===== config.mk =====
export PLATFORM = asap7
export DESIGN_NAME = debounce_pulse
export DESIGN_NICKNAME = d
export VERILOG_FILES = /design/src/rtl/debounce_pkg.sv /design/src/rtl/sync_2ff.sv /design/src/rtl/debounce_pulse.sv
export SDC_FILE = /design/constraint.sdc
export NUM_CORES = 1
export LEC_CHECK = 0
export ABC_AREA = 1
export ABC_CLOCK_PERIOD_IN_PS = 251
export BUFFER_PORTS_ARGS = -buffer_cell BUFx2_ASAP7_75t_R
export CORE_ASPECT_RATIO = 0.8
export CORE_MARGIN = 1.5
export CORE_UTILIZATION = 28
export CORNER = BC
export DETAILED_ROUTE_END_ITERATION = 8
export GPL_TIMING_DRIVEN = 0
export PLACE_DENSITY = 0.56
export SYNTH_ARGS = -nofsm -noshare
export SYNTH_HDL_FRONTEND = slang
export SYNTH_SLANG_ARGS = --single-unit

===== constraint.sdc =====
# times in ps, capacitances in fF
create_clock -name clk -period 251 [get_ports clk]
set_clock_uncertainty 10 [all_clocks]
set_input_delay 25.1 -clock clk [delete_from_list [all_inputs] [get_ports clk]]
set_output_delay 25.1 -clock clk [all_outputs]
set_load 0.5 [all_outputs]

===== src/rtl/debounce_pkg.sv =====
// Shared FSM state encoding and default timing constants for the
// debounced auto-repeat button.
package debounce_pkg;

   typedef enum logic [1:0] {
      IDLE    = 2'd0,
      PRESSED = 2'd1,
      REPEAT  = 2'd2
   } state_e;

   localparam int DEF_DEBOUNCE_CYCLES = 16;
   localparam int DEF_REPEAT_DELAY    = 64;
   localparam int DEF_REPEAT_PERIOD   = 16;

endpackage


===== src/rtl/sync_2ff.sv =====
// Two-flop synchronizer for a single asynchronous level; both stages
// reset to 0 so a held input is re-qualified after every reset.
module sync_2ff (
   input  logic clk,
   input  logic rst_n,
   input  logic d,
   output logic q
);

   logic meta_q;
   logic sync_q;

   always_ff @(posedge clk or negedge rst_n) begin
      if (!rst_n) begin
         meta_q <= 1'b0;
         sync_q <= 1'b0;
      end else begin
         meta_q <= d;
         sync_q <= meta_q;
      end
   end

   assign q = sync_q;

endmodule


===== src/rtl/debounce_pulse.sv =====
// Debounces a raw button and turns accepted presses into single-cycle
// strobes, with optional auto-repeat while the button stays held.
module debounce_pulse
   import debounce_pkg::*;
#(
   parameter int DEBOUNCE_CYCLES = DEF_DEBOUNCE_CYCLES,
   parameter int REPEAT_DELAY    = DEF_REPEAT_DELAY,
   parameter int REPEAT_PERIOD   = DEF_REPEAT_PERIOD
) (
   input  logic clk,
   input  logic rst_n,
   input  logic btn_in,
   input  logic repeat_en,
   output logic pulse,
   output logic btn_level,
   output logic repeating
);

   localparam int DB_W = $clog2(DEBOUNCE_CYCLES - 1) + 1;
   localparam int RP_W = $clog2(REPEAT_DELAY - 1) + 1;
   localparam logic [DB_W-1:0] DB_MAX    = DB_W'(DEBOUNCE_CYCLES - 1);
   localparam logic [RP_W-1:0] DELAY_MAX = RP_W'(REPEAT_DELAY - 1);
   localparam logic [RP_W-1:0] PER_MAX   = RP_W'(REPEAT_PERIOD - 1);

   generate
      if (DEBOUNCE_CYCLES < 2) begin : g_chk_db
         $error("debounce_pulse: DEBOUNCE_CYCLES must be at least 2");
      end
      if (REPEAT_PERIOD < 2) begin : g_chk_per
         $error("debounce_pulse: REPEAT_PERIOD must be at least 2");
      end
      if (REPEAT_DELAY < REPEAT_PERIOD) begin : g_chk_dly
         $error("debounce_pulse: REPEAT_DELAY must be >= REPEAT_PERIOD");
      end
   endgenerate

   logic            btn_sync;
   logic [DB_W-1:0] db_cnt_q, db_cnt_d;
   logic            level_q, level_d;
   logic [RP_W-1:0] rep_cnt_q, rep_cnt_d;
   logic            pulse_q, pulse_d;
   state_e          state_q, state_d;

   sync_2ff u_sync (
      .clk   (clk),
      .rst_n (rst_n),
      .d     (btn_in),
      .q     (btn_sync)
   );

   always_comb begin
      db_cnt_d = '0;
      level_d  = level_q;
      if (btn_sync != level_q) begin
         if (db_cnt_q == DB_MAX) begin
            level_d = ~level_q;
         end else begin
            db_cnt_d = db_cnt_q + DB_W'(1);
         end
      end
   end

   // The FSM looks at the next debounced level so the press strobe lines up
   // with the btn_level rise and a release suppresses any repeat due that cycle.
   always_comb begin
      state_d   = state_q;
      rep_cnt_d = rep_cnt_q;
      pulse_d   = 1'b0;
      case (state_q)
         IDLE: begin
            rep_cnt_d = '0;
            if (level_d) begin
               state_d = PRESSED;
               pulse_d = 1'b1;
            end
         end
         PRESSED: begin
            if (!level_d) begin
               state_d   = IDLE;
               rep_cnt_d = '0;
            end else if (!repeat_en) begin
               rep_cnt_d = '0;
            end else if (rep_cnt_q == DELAY_MAX) begin
               state_d   = REPEAT;
               rep_cnt_d = '0;
               pulse_d   = 1'b1;
            end else begin
               rep_cnt_d = rep_cnt_q + RP_W'(1);
            end
         end
         REPEAT: begin
            if (!level_d) begin
               state_d   = IDLE;
               rep_cnt_d = '0;
            end else if (!repeat_en) begin
               state_d   = PRESSED;
               rep_cnt_d = '0;
            end else if (rep_cnt_q == PER_MAX) begin
               rep_cnt_d = '0;
               pulse_d   = 1'b1;
            end else begin
               rep_cnt_d = rep_cnt_q + RP_W'(1);
            end
         end
         default: begin
            state_d   = IDLE;
            rep_cnt_d = '0;
         end
      endcase
   end

   always_ff @(posedge clk or negedge rst_n) begin
      if (!rst_n) begin
         db_cnt_q  <= '0;
         level_q   <= 1'b0;
         rep_cnt_q <= '0;
         pulse_q   <= 1'b0;
         state_q   <= IDLE;
      end else begin
         db_cnt_q  <= db_cnt_d;
         level_q   <= level_d;
         rep_cnt_q <= rep_cnt_d;
         pulse_q   <= pulse_d;
         state_q   <= state_d;
      end
   end

   assign pulse     = pulse_q;
   assign btn_level = level_q;
   assign repeating = (state_q == REPEAT);

endmodule

======== After elaboration in Yosys (flattened, before gate mapping) ========
Cells that the tools add are included.
operators by class
  reduce and logical (&&, ||, !) cells .... 2
  bitwise logic cells ..................... 1
  equal/unequal tests ..................... 10
  muxes and demuxes ....................... 26
  add/subtract/negate cells ............... 2
operator list
  operator               number
  $mux W7                6
  $pmux W7 S2            1
  $mux W2                6
  $mux W5                2
  $mux W1                9
  $ne A3 B3 Y1 const B   3
  $add A7 B1 Y7 const B  1
  $eq A7 B4 Y1 const B   1
  $eq A7 B6 Y1 const B   1
  $pmux W2 S3            1
  $add A5 B1 Y5 const B  1
  $eq A5 B4 Y1 const B   1
  $reduce_and A4 Y1      1
  $pmux W1 S3            1
  $eq A2 B1 Y1 const B   1
  $eq A2 B2 Y1 const B   1
  $logic_not A2 Y1       1
  $ne A2 B2 Y1 const B   1
  $ne A1 B1 Y1           1
  $not A1 Y1             1
word-level totals
  word-level logic and storage cells ...... 48
  register bits ........................... 18
  input bits .............................. 4
  output and inout port bits .............. 3

======== Logic depth before layout (Yosys ltp) ========
Gate-level depths: netlist of the first run.
  word-level depth ........................ 5
  depth in mapped cells ................... 8
  gate-level depth less buffers ........... 8

======== Modules after synthesis ========
A second synthesis of the first run with hierarchy kept.
unflattened totals
  cell total of the unflattened synthesis .. 101
  area, all modules ....................... 15.265 um^2
modules (own cells, without submodules)
  module          cells each  instances  area each (um^2)  seq. area each (um^2)
  debounce_pulse  96          1          14.318            6.065
  sync_2ff        5           1          0.948             0.758

======== Least setup slack after synthesis of the first run ========
No wires, ideal clock.
  kind .................................... reg-to-reg
  from .................................... register db_cnt_q[0]
  to ...................................... register rep_cnt_q[6]
  stages on the path, launching flop included .. 7
  path slack .............................. 79.8 ps
  buffers on the path ..................... 1
  arrival ................................. 145.9 ps
  required time ........................... 225.7 ps
  setup time .............................. 15.3 ps
  clock period less this slack ............ 171.2 ps
  cell sequence ........................... DFFASRHQNx1 NOR2x2 NAND2x2 OAI21x1 AO21x1 BUFx6f AOI211x1
on the way
  word-level cells in the longest chain between the ends .. 5
  elaborated cells on any way between the ends .. 6
  classes of those cells .................. eq/ne: 1; mux: 5
RTL lines
  what                               RTL line                                    RTL
  from (decl)                        debounce_pulse.sv:38                        logic [DB_W-1:0] db_cnt_q, db_cnt_d;
  from (signal assigned)             debounce_pulse.sv:120                       db_cnt_q <= db_cnt_d;
  $eq A5 B4 Y1 *                     debounce_pulse.sv:55                        if (db_cnt_q == DB_MAX) begin
  $mux W1 *                          debounce_pulse.sv:55
  $mux W1 *                          debounce_pulse.sv:54                        if (btn_sync != level_q) begin
  $mux W7, on equally long branches  debounce_pulse.sv:92, debounce_pulse.sv:78
  $pmux W7 S2 *                      debounce_pulse.sv:69                        case (state_q)
  via rep_cnt_d[6]                   debounce_pulse.sv:40                        logic [RP_W-1:0] rep_cnt_q, rep_cnt_d;
  to (signal assigned)               debounce_pulse.sv:122                       rep_cnt_q <= rep_cnt_d;
  to (decl)                          debounce_pulse.sv:40
Mark *: on every way through the listed nets, which the timed path passes. The rest lies on a longest branch.
A chain may end at the register's enable or synchronous reset.

======== Worst setup path after layout of the first run ========
  from .................................... register state_q[0]
  to ...................................... output repeating
on the way
  word-level cells in the longest chain between the ends .. 1
RTL lines
  what                    RTL line               RTL
  from (decl)             debounce_pulse.sv:42   state_e state_q, state_d;
  from (signal assigned)  debounce_pulse.sv:124  state_q <= state_d;
  $eq A2 B2 Y1            debounce_pulse.sv:130  assign repeating = (state_q == REPEAT);
  to (decl)               debounce_pulse.sv:16   output logic repeating
No other way between the ends.

==> flow_metrics.env, run 1 <==
export IMPL_outcome="finished clean"
export IMPL_netlist_area_um2=15.2
export IMPL_vias=888
export IMPL_antenna_cells=0
export IMPL_topRoutingLayerUsed="M5"
export IMPL_cp_slowest_stage_delay_ps=55
export IMPL_layout_drive_gt1_share_pct=28.8
export IMPL_yosys_warnings=1
export IMPL_ff_latch_area_um2=6.82
export IMPL_areaGrowthSynthToFinish_pct=21.1
export IMPL_crit_arrival_ps=152
export IMPL_cts_buffers=3
export IMPL_dieArea_um2=108
export IMPL_synth_top_area_cell="DFFASRHQNx1"
export IMPL_synthTopCellsByArea="DFFASRHQNx1 (45%), OAI21x1 (5.4%), NOR3x1 (5.3%)"
export IMPL_io_pin_count=7
export IMPL_clockBufferDepth=2
export IMPL_htree_levels=1
export IMPL_path_cells="INVx1 -> NOR2x2 -> BUFx2"
export IMPL_final_cell_mix="DFFASRHQNx1 (18), TIEHIx1 (18), INVx1 (15)"
export IMPL_cts_resized=0
export IMPL_switchingPower_uw=46.7
export IMPL_rsz0062_at_grt="no"
export IMPL_regToRegSetupSlack_ps=68
export IMPL_clkTransAtPathRegs_ps=23
export IMPL_ys_ff_latch=18
export IMPL_m3_length_um=109
export IMPL_dp_cells=170
export IMPL_period_share_pct=74.5
export IMPL_path_max_fanout=6
export IMPL_comb_power_share_pct=10.4
export IMPL_first_iter_violations=1
export IMPL_m4_wirelength_um=6
export IMPL_whs_ps=2.46
export IMPL_grt_max_degree=19
export IMPL_n_fill_cell=259
export IMPL_coreArea_um2=51.0
export IMPL_cap_violations=0
export IMPL_drcViolationCount=0
export IMPL_max_slew_margin_pct=80.7
export IMPL_fin_nets=137
export IMPL_vias_per_cell=4.99
export IMPL_synth_top_area_share_pct=44.9
export IMPL_cts_sinks=18
export IMPL_synth_cells=101
export IMPL_cts_tree="done"
export IMPL_ir_drop_mv=2.76
export IMPL_synth_cell_types=24
export IMPL_chipWidth_um=11.2
export IMPL_worstSkewPairLatency_ps=33
export IMPL_fin_crit_ps=187
export IMPL_p_seq_share_pct=44.9
export IMPL_cp_top_family="flip-flops"
export IMPL_ant_nets=0
export IMPL_setup_worst_path_end_class="output pin"
export IMPL_drt_pass1_iter_count=2
export IMPL_port_buffers=6
export IMPL_hold_class="input pin to flip-flop"
export IMPL_hold_viol=0
export IMPL_grt_usage_pct=2.87
export IMPL_grt_pass1_wl_um=402
export IMPL_detail_route_wl_per_cell_um=1.26
export IMPL_switching_share_pct=30.7
export IMPL_setup_viol=0
export IMPL_m2_length_um=99
export IMPL_critPathLaunchType="flip-flop"
export IMPL_grt_pass1_vias=878
export IMPL_overflow=0
export IMPL_setup_tns_ps=0
export IMPL_cts_root_buf="BUFx2"
export IMPL_power_density_nw_per_um2=8250
export IMPL_initial_core_util_pct=29.8
export IMPL_pwr_share_clk_pct=44.7
export IMPL_internal_power_uw=105
export IMPL_postRouteWirelength_um=224
export IMPL_chipHeight_um=9.59
export IMPL_worst_pin_slew_ps=61.7
export IMPL_final_cells=178
export IMPL_multi_input_area_um2=7.32
export IMPL_seq_area_frac_synth_pct=44.9
export IMPL_critical_path_required_ps=216
export IMPL_critPathSlowestCell="DFFASRHQNx1"
export IMPL_critical_path_class="flip-flop to output pin"
export IMPL_gp_congestion=0.485
export IMPL_critPathBufInv=2
export IMPL_syn_area_per_cell_um2=0.151
export IMPL_slew_viol_final=0
export IMPL_p_leak_uw=0.00824
export IMPL_num_rows=23
export IMPL_place_hpwl_um=178
export IMPL_fmax_ghz=5.35
[per-layer routing]
| metal | vias to the layer above | global-route usage, % |
|---|---|---|
| M1 | 362 | - |
| M2 | 502 | 6.69 |
| M3 | 17 | 5.34 |
| M4 | 7 | 0.490 |
| M5 | 0 | 1.55 |
| M6 | 0 | 0 |
| M7 | - | 0 |
[sequential cells by signal, indices dropped and copies added, names as in the netlist]
signal and cells:
u_sync.q 1, btn_level 1, rep_cnt_q 7, pulse 1
u_sync.meta_q 1, db_cnt_q 5, state_q 2
[power groups by stage]
stage | clock [uW] | sequential (uW) | combinational, uW
4_1_cts | 69.9 | 68.3 | 15.8
3_3_place_gp | 0 | 70.4 | 14.3
3_5_place_dp | 0 | 70.4 | 14.4
2_1_floorplan | 0 | 70.2 | 10.4
6_report | 68.0 | 68.2 | 15.7
5_1_grt | 71.8 | 68.4 | 16.9
[worst register-to-register path: cells and delay by family, from the launching register on]
kind	cells	stage delay, ps
AOI/OAI and AO/OA	3	57
buffers and inverters	1	17
DFF	1	54
and+or+nand+nor	2	33
[synthesized netlist by cell type]
cell and instances:
TIEHIx1 1, NOR3x1 5, XOR2x2 2, OR2x2 3
AND3x1 4, BUFx6f 1, INVx3 3, NOR2x2 4
NAND2x1 8, AOI211x1 2, AND4x2 1, OA21x2 2
AO21x1 3, INVx1 15, NAND2x2 1, NAND3x1 2
AND3x2 1, AOI21x1 4, DFFASRHQNx1 18, AO31x2 1
AND2x2 3, NOR2x1 8, XNOR2x2 2, OAI21x1 7
[through the flow]
| step | util, % | total power [uW] | worst slack [ps] | instance area [um2] |
|---|---|---|---|---|
| 3_5_place_dp | 34.8 | 84.8 | 70.2 | 17.7 |
| 2_1_floorplan | - | 80.7 | 79.8 | 16.0 |
| 4_1_cts | 36.1 | 154 | 63.2 | 18.4 |
| 3_3_place_gp | 34.8 | 84.6 | 71.5 | 17.7 |
| 6_report | 36.1 | 152 | 63.9 | 18.4 |
| 5_1_grt | 36.1 | 157 | 57.7 | 18.4 |
[timing repair]
action	CTS	global route
hold buffers	4	0
setup buffers	0	0
endpoints found under the hold margin	19	0
[logic make-up (layout without fill, tap and decap cells)]
family          Yosys count  in the layout  share of synthesized area (%)
other cells               1             18                          0.288
buf+inv                  19             33                           6.71
compound gates           19             19                           15.3
simple gates             40             40                           28.6
flops                    18             18                           44.9
xor+xnor                  4              4                           4.22
[final timing paths]
path | start | endpoint | cells after the start
setup / recovery | state_q[0]$_DFFE_PN0P_ | repeating | 3
hold / removal | btn_in | u_sync.meta_q$_DFF_PN0_ | 3
setup reg to reg | db_cnt_q[0]$_DFF_PN0_ | rep_cnt_q[6]$_DFF_PN0_ | 6
hold reg to reg | u_sync.meta_q$_DFF_PN0_ | u_sync.q$_DFF_PN0_ | 1
max in group asynchronous | rst_n | state_q[1]$_DFFE_PN0P_ | 3
min in group asynchronous | rst_n | rep_cnt_q[6]$_DFF_PN0_ | 3
[layout make-up]
type / count / area share [%]
inverter: 18 / 4.75
buffer: 1 / 0.792
tie: 18 / 4.28
timing repair buffer: 10 / 3.96
multi-input combinational: 63 / 39.7
sequential: 18 / 37.1
tap: 46 / 7.28
clock buffer: 4 / 2.14
Power figures use the tool's default switching activity.
==> run 2, diff against run 1 <==
--- a/config.mk
+++ b/config.mk
@@ -5,8 +5,8 @@
 export SDC_FILE = /design/constraint.sdc
 export NUM_CORES = 1
 export LEC_CHECK = 0
-export ABC_AREA = 1
-export ABC_CLOCK_PERIOD_IN_PS = 251
+export ABC_AREA = 0
+export ABC_CLOCK_PERIOD_IN_PS = 150
 export BUFFER_PORTS_ARGS = -buffer_cell BUFx2_ASAP7_75t_R
 export CORE_ASPECT_RATIO = 0.8
 export CORE_MARGIN = 1.5
@@ -14,7 +14,7 @@
 export CORNER = BC
 export DETAILED_ROUTE_END_ITERATION = 8
 export GPL_TIMING_DRIVEN = 0
-export PLACE_DENSITY = 0.56
+export PLACE_DENSITY = 0.58
 export SYNTH_ARGS = -nofsm -noshare
 export SYNTH_HDL_FRONTEND = slang
 export SYNTH_SLANG_ARGS = --single-unit
==> constraint.sdc (replaced) <==
# times in ps, capacitances in fF
create_clock -name clk -period 150 [get_ports clk]
set_clock_uncertainty 10 [all_clocks]
set_input_delay 15 -clock clk [delete_from_list [all_inputs] [get_ports clk]]
set_output_delay 15 -clock clk [all_outputs]
set_load 0.5 [all_outputs]
==> run 2 against run 1 <==
The run now ends with negative setup slack unresolved. Register-to-register slack got worse by 91 ps. Setup slack got worse by 87 ps. Utilization rose by 2.6 points. Die area fell by 11%. Sequential cell count did not move. First-iteration DRC count rose to 10 times the previous value. Wire length rose by 1.3%. Combinational power rose by 92%. Power rose by 71%. Clock power rose by 72%. Via count rose by 0.34%. Critical path depth rose by 2. Largest power group is now clock.
==> flow_metrics.env, run 2 <==
export IMPL_setup_worst_path_end_class="flip-flop"
export IMPL_hold_start="btn_in"
export IMPL_synth_cell_types=23
export IMPL_path_max_fanout=8
export IMPL_yosys_warnings=1
export IMPL_rr_startpoint="rep_cnt_q[1]$_DFF_PN0_"
export IMPL_clockBufferDepth=2
export IMPL_seq_area_frac_synth_pct=53.0
export IMPL_p_total_uw=259
export IMPL_timing_rr_end="state_q[0]$_DFFE_PN0P_"
export IMPL_fmax_ghz=5.77
export IMPL_min_to="u_sync.meta_q$_DFF_PN0_"
export IMPL_ir_drop_mv=5.38
export IMPL_postRouteWirelength_um=227
export IMPL_layout_drive_gt1_share_pct=41.6
export IMPL_regMostFlops="rep_cnt_q"
export IMPL_cts_tree="done"
export IMPL_violations="negative setup slack"
export IMPL_final_cell_mix="DFFASRHQNx1 (18), TIEHIx1 (18), BUFx2 (16)"
export IMPL_htree_levels=1
export IMPL_syn_area_per_cell_um2=0.161
export IMPL_crit_arrival_ps=194
export IMPL_ant_nets=0
export IMPL_grt_pass1_wl_um=356
export IMPL_period_share_pct=116
export IMPL_fin_crit_ps=173
export IMPL_chipWidth_um=10.6
export IMPL_synth_top_area_cell="DFFASRHQNx1"
export IMPL_ys_ff_latch=18
export IMPL_drcViolationCount=0
export IMPL_crit_path_start="rep_cnt_q[1]$_DFF_PN0_"
export IMPL_multi_input_area_um2=5.45
export IMPL_cap_violations=0
export IMPL_antenna_cells=0
export IMPL_m3_length_um=109
export IMPL_ff_latch_area_um2=6.82
export IMPL_vias=891
export IMPL_worst_pin_slew_ps=58.6
export IMPL_gp_congestion=0.499
export IMPL_reg2reg_depth=5
export IMPL_dieArea_um2=95.9
export IMPL_synth_cells=80
export IMPL_setup_ws_ps=-23.4
export IMPL_coreArea_um2=44.9
export IMPL_hold_depth=4
export IMPL_fin_nets=130
export IMPL_io_pin_count=7
export IMPL_synthTopCellsByArea="DFFASRHQNx1 (53%), AND3x1 (7.5%), XOR2x2 (6.2%)"
export IMPL_detail_route_wl_per_cell_um=1.34
export IMPL_port_buffers=6
export IMPL_max_slew_margin_pct=81.7
export IMPL_place_ws_ps=-35.4
export IMPL_yosys_top_cells_count="DFFASRHQNx1 (18), AND3x1 (11), INVx1 (8), XOR2x2 (5)"
export IMPL_critPathLaunchType="flip-flop"
export IMPL_initial_core_util_pct=28.7
export IMPL_rsz0062_at_grt="yes"
export IMPL_cts_buffers=3
export IMPL_clkTransAtPathRegs_ps=24
export IMPL_num_rows=22
export IMPL_top_regs="rep_cnt_q (7), db_cnt_q (5), state_q (2)"
export IMPL_grt_usage_pct=3.05
export IMPL_cts_root_buf="BUFx2"
export IMPL_vias_per_cell=5.27
export IMPL_placed_area_um2=15.4
export IMPL_grt_max_degree=19
export IMPL_drt_pass1_iter_count=2
export IMPL_setup_tns_ps=-168
export IMPL_largest_register_ffs=7
export IMPL_n_fill_cell=205
export IMPL_worstSkewPairLatency_ps=34
export IMPL_netlist_area_um2=12.9
export IMPL_p_leak_uw=0.00929
export IMPL_synth_async_reset_ratio_pct=100
export IMPL_critical_path_class="flip-flop to flip-flop"
export IMPL_whs_ps=3.37
export IMPL_first_iter_violations=10
export IMPL_chipHeight_um=9.07
export IMPL_final_area_um2=17.4
export IMPL_areaGrowthSynthToFinish_pct=35.1
export IMPL_slew_viol_final=0
export IMPL_place_hpwl_um=142
export IMPL_critical_path_required_ps=171
export IMPL_m2_length_um=93
export IMPL_cts_sinks=18
export IMPL_power_density_nw_per_um2=14900
export IMPL_hold_class="input pin to flip-flop"
export IMPL_setup_viol=11
export IMPL_hold_viol=0
export IMPL_post_synth_top_count_cell="DFFASRHQNx1"
export IMPL_synth_top_area_share_pct=53.0
export IMPL_overflow=0
export IMPL_ys_flop_type="DFFASRHQNx1"
export IMPL_regToRegSetupSlack_ps=-23
export IMPL_m4_wirelength_um=21
export IMPL_outcome="complete, but fails checks"
export IMPL_grt_pass1_vias=813
[run 2: area by class of cell]
type | count | share of cell area, %
clock buffer | 4 | 2.26
tie | 18 | 4.53
inverter | 8 | 2.10
multi-input combinational | 50 | 31.3
buffer | 2 | 1.68
tap | 44 | 7.38
sequential | 18 | 39.2
timing repair buffer | 25 | 11.5
[run 2: routing by layer]
metal	vias to the layer above	track usage, %	part of all wire (%)
M1	344	-	-
M2	507	6.73	41
M3	34	5.63	48
M4	6	1.60	9.3
M5	0	0.957	1.3
M6	0	0	0
M7	-	0	0
[run 2: worst max path at each step]
stage,end,slack [ps]
4_1_cts,state_q[0]$_DFFE_PN0P_,-21
5_1_grt,state_q[0]$_DFFE_PN0P_,-25
3_3_place_gp,rep_cnt_q[4]$_DFF_PN0_,-33
6_report,state_q[0]$_DFFE_PN0P_,-23
3_5_place_dp,rep_cnt_q[4]$_DFF_PN0_,-35
2_1_floorplan,state_q[0]$_DFFE_PN0P_,-28
[run 2: per-stage QoR]
| stage | utilization, % | instances |
|---|---|---|
| 2_1_floorplan | - | 97 |
| 3_3_place_gp | 34.3 | 147 |
| 3_5_place_dp | 34.3 | 147 |
| 4_1_cts | 38.1 | 167 |
| 5_1_grt | 38.7 | 169 |
| 6_report | 38.7 | 169 |
[run 2: cells by family after synthesis]
logic type | Yosys count | synth area share, %
AOI/OAI and AO/OA | 13 | 11.0
xor gates and xnor gates | 5 | 6.23
buffers and inverters | 11 | 5.66
DFF | 18 | 53.0
other | 1 | 0.340
and+or+nand+nor | 32 | 23.8
[run 2: report_power, final]
part	switching, uW	leakage (uW)	internal, uW
clock	59.7	0.000283	57.1
combinational	15.8	0.00715	14.4
sequential	2.40	0.00185	110
[run 2: timing repair]
item / 4_1_cts / 5_1_grt
pin swaps: 7 / 3
setup buffers: 9 / 2
gates resized for setup: 1 / 3
endpoints found under the hold margin: 22 / 0
hold buffers: 8 / 0
setup endpoints to repair: 12 / 11
[run 2: critical path, stage by stage, from the launching register on]
cell	delay, ps
DFFASRHQNx1	47
OR4x1	31
BUFx6f	16
OR4x1	26
AO21x1	14
OA211x2	25
==> run 3, diff against run 2 <==
--- a/config.mk
+++ b/config.mk
@@ -7,14 +7,16 @@
 export LEC_CHECK = 0
 export ABC_AREA = 0
 export ABC_CLOCK_PERIOD_IN_PS = 150
-export BUFFER_PORTS_ARGS = -buffer_cell BUFx2_ASAP7_75t_R
 export CORE_ASPECT_RATIO = 0.8
 export CORE_MARGIN = 1.5
 export CORE_UTILIZATION = 28
 export CORNER = BC
 export DETAILED_ROUTE_END_ITERATION = 8
+export DONT_BUFFER_PORTS = 1
 export GPL_TIMING_DRIVEN = 0
-export PLACE_DENSITY = 0.58
+export HOLD_SLACK_MARGIN = 3.0
+export PLACE_DENSITY = 0.56
+export SETUP_SLACK_MARGIN = 15.0
 export SYNTH_ARGS = -nofsm -noshare
 export SYNTH_HDL_FRONTEND = slang
 export SYNTH_SLANG_ARGS = --single-unit
==> run 3 against run 2 <==
The run still ends with negative setup slack unresolved. Clock-buffer cell count down 1. Design area barely moved. Setup slack got worse by 2.0 ps. Combinational power is 10% higher. Die area stayed put. Clock power shrank 31%. Register-to-register slack got worse by 2 ps. Maximum frequency decreased by 1.1%. Utilization hardly changed. Critical path depth is the same. Via count is 0.22% lower. Highest routed layer unchanged.
==> flow_metrics.env, run 3 (same netlist as run 2, synthesis figures left out) <==
export IMPL_outcome="complete, but fails checks"
export IMPL_violations="negative setup slack"
export IMPL_worst_pin_slew_ps=58.7
export IMPL_areaGrowthSynthToFinish_pct=35.2
export IMPL_detail_route_wl_per_cell_um=1.33
export IMPL_final_cell_mix="DFFASRHQNx1 (18), TIEHIx1 (18), BUFx2 (14), BUFx3 (14), AND3x1 (10)"
export IMPL_final_cells=169
export IMPL_overflow=0
export IMPL_antenna_cells=0
export IMPL_drcViolationCount=0
export IMPL_grt_pass1_wl_um=365
export IMPL_slew_viol_final=0
export IMPL_postRouteWirelength_um=224
export IMPL_fmax_ghz=5.70
export IMPL_p_leak_uw=0.00952
export IMPL_hold_class="input pin to flip-flop"
export IMPL_htree_levels=1
export IMPL_cts_sinks=18
export IMPL_hold_viol=0
export IMPL_port_buffers=0
export IMPL_hold_start="btn_in"
export IMPL_io_pin_count=7
export IMPL_crit_arrival_ps=185
export IMPL_fin_crit_ps=175
export IMPL_critical_path_required_ps=159
export IMPL_regMostFlops="rep_cnt_q"
export IMPL_cts_tree="done"
export IMPL_initial_core_util_pct=28.7
export IMPL_cts_root_buf="BUFx2"
export IMPL_min_to="u_sync.meta_q$_DFF_PN0_"
export IMPL_largest_register_ffs=7
export IMPL_ir_drop_mv=4.30
export IMPL_ant_nets=0
export IMPL_setup_viol=11
export IMPL_first_iter_violations=3
export IMPL_worstSkewPairLatency_ps=33
export IMPL_max_slew_margin_pct=81.7
export IMPL_path_max_fanout=6
export IMPL_place_hpwl_um=151
export IMPL_reg2reg_depth=5
export IMPL_cts_buffers=3
export IMPL_layout_drive_gt1_share_pct=42.4
export IMPL_final_util_pct=38.8
export IMPL_setup_ws_ps=-25.4
export IMPL_num_rows=22
export IMPL_fin_nets=131
export IMPL_clkTransAtPathRegs_ps=23
export IMPL_clockBufferDepth=2
export IMPL_period_share_pct=117
export IMPL_grt_usage_pct=3.00
export IMPL_dieArea_um2=95.9
export IMPL_grt_max_degree=19
export IMPL_place_ws_ps=-36.8
export IMPL_setup_worst_path_end_class="flip-flop"
export IMPL_rr_startpoint="db_cnt_q[2]$_DFF_PN0_"
export IMPL_grt_pass1_vias=819
export IMPL_hold_depth=4
export IMPL_n_fill_cell=212
export IMPL_rsz0062_at_grt="yes"
export IMPL_gp_congestion=0.501
export IMPL_chipHeight_um=9.07
export IMPL_timing_rr_end="rep_cnt_q[4]$_DFF_PN0_"
export IMPL_top_regs="rep_cnt_q (7), db_cnt_q (5), state_q (2)"
export IMPL_regToRegSetupSlack_ps=-25
export IMPL_critical_path_class="flip-flop to flip-flop"
export IMPL_cap_violations=0
export IMPL_coreArea_um2=44.9
export IMPL_vias=889
export IMPL_vias_per_cell=5.26
export IMPL_power_density_nw_per_um2=13000
export IMPL_drt_pass1_iter_count=2
export IMPL_critPathLaunchType="flip-flop"
export IMPL_chipWidth_um=10.6
export IMPL_dp_cells=141
-- run 3: layout make-up --
class	instances	area [um2]	share of cell area [%]
tie cells	18	0.787	4.52
well taps	44	1.28	7.37
plain buffers	3	0.437	2.51
clock buffers	3	0.219	1.26
multi-input cells	50	5.45	31.3
inverters	8	0.379	2.18
repair buffers	25	2.03	11.6
flip-flops and latches	18	6.82	39.2
-- run 3: report_power, final --
| part | internal [uW] | switching [uW] |
|---|---|---|
| Sequential | 110 | 2.17 |
| Clock | 27.4 | 53.7 |
| Combinational | 16.6 | 16.7 |
| Total | 154 | 72.6 |
-- run 3: worst max-delay path by stage --
stage                                 from                      to  slack (ps)
floorplan           rep_cnt_q[0]$_DFF_PN0_  state_q[0]$_DFFE_PN0P_         -28
global placement     db_cnt_q[0]$_DFF_PN0_  rep_cnt_q[4]$_DFF_PN0_         -34
detailed placement   db_cnt_q[0]$_DFF_PN0_  rep_cnt_q[4]$_DFF_PN0_         -37
CTS                 rep_cnt_q[2]$_DFF_PN0_  state_q[0]$_DFFE_PN0P_         -25
global route         db_cnt_q[2]$_DFF_PN0_  rep_cnt_q[4]$_DFF_PN0_         -29
finish               db_cnt_q[2]$_DFF_PN0_  rep_cnt_q[4]$_DFF_PN0_         -25
-- run 3: layer usage --
layer | vias up | global-route usage, % | wire [um]
M6 | 0 | 0 | 0
M7 | - | 0 | 0
M1 | 345 | - | -
M4 | 3 | 1.73 | 25
M3 | 46 | 6.14 | 110
M2 | 495 | 6.21 | 86
M5 | 0 | 0.410 | 2
-- run 3: critical path: stages, from the launching register on --
cell and delay, ps:
DFFASRHQNx1 47, OR4x1 37, OAI21x1 15, OA21x2 19, BUFx6f 13, AND4x1 20
-- run 3: what timing repair did --
item,CTS,global route
endpoints found under the setup margin,12,13
setup buffers,9,5
pin swaps,6,6
hold buffers,11,0
hold endpoints to repair,29,0
gates resized for setup,3,1
-- run 3: per-stage QoR --
| step | setup TNS (ps) | area (um2) | total power (uW) | hold slack, ps |
|---|---|---|---|---|
| global route | -232 | 17.4 | 234 | 4.99 |
| global placement | -332 | 15.0 | 131 | -11.5 |
| floorplan | -257 | 13.7 | 131 | -11.9 |
| detailed placement | -359 | 15.0 | 132 | -11.4 |
| CTS | -202 | 17.0 | 225 | 3.81 |
| finish | -198 | 17.4 | 227 | 5.69 |
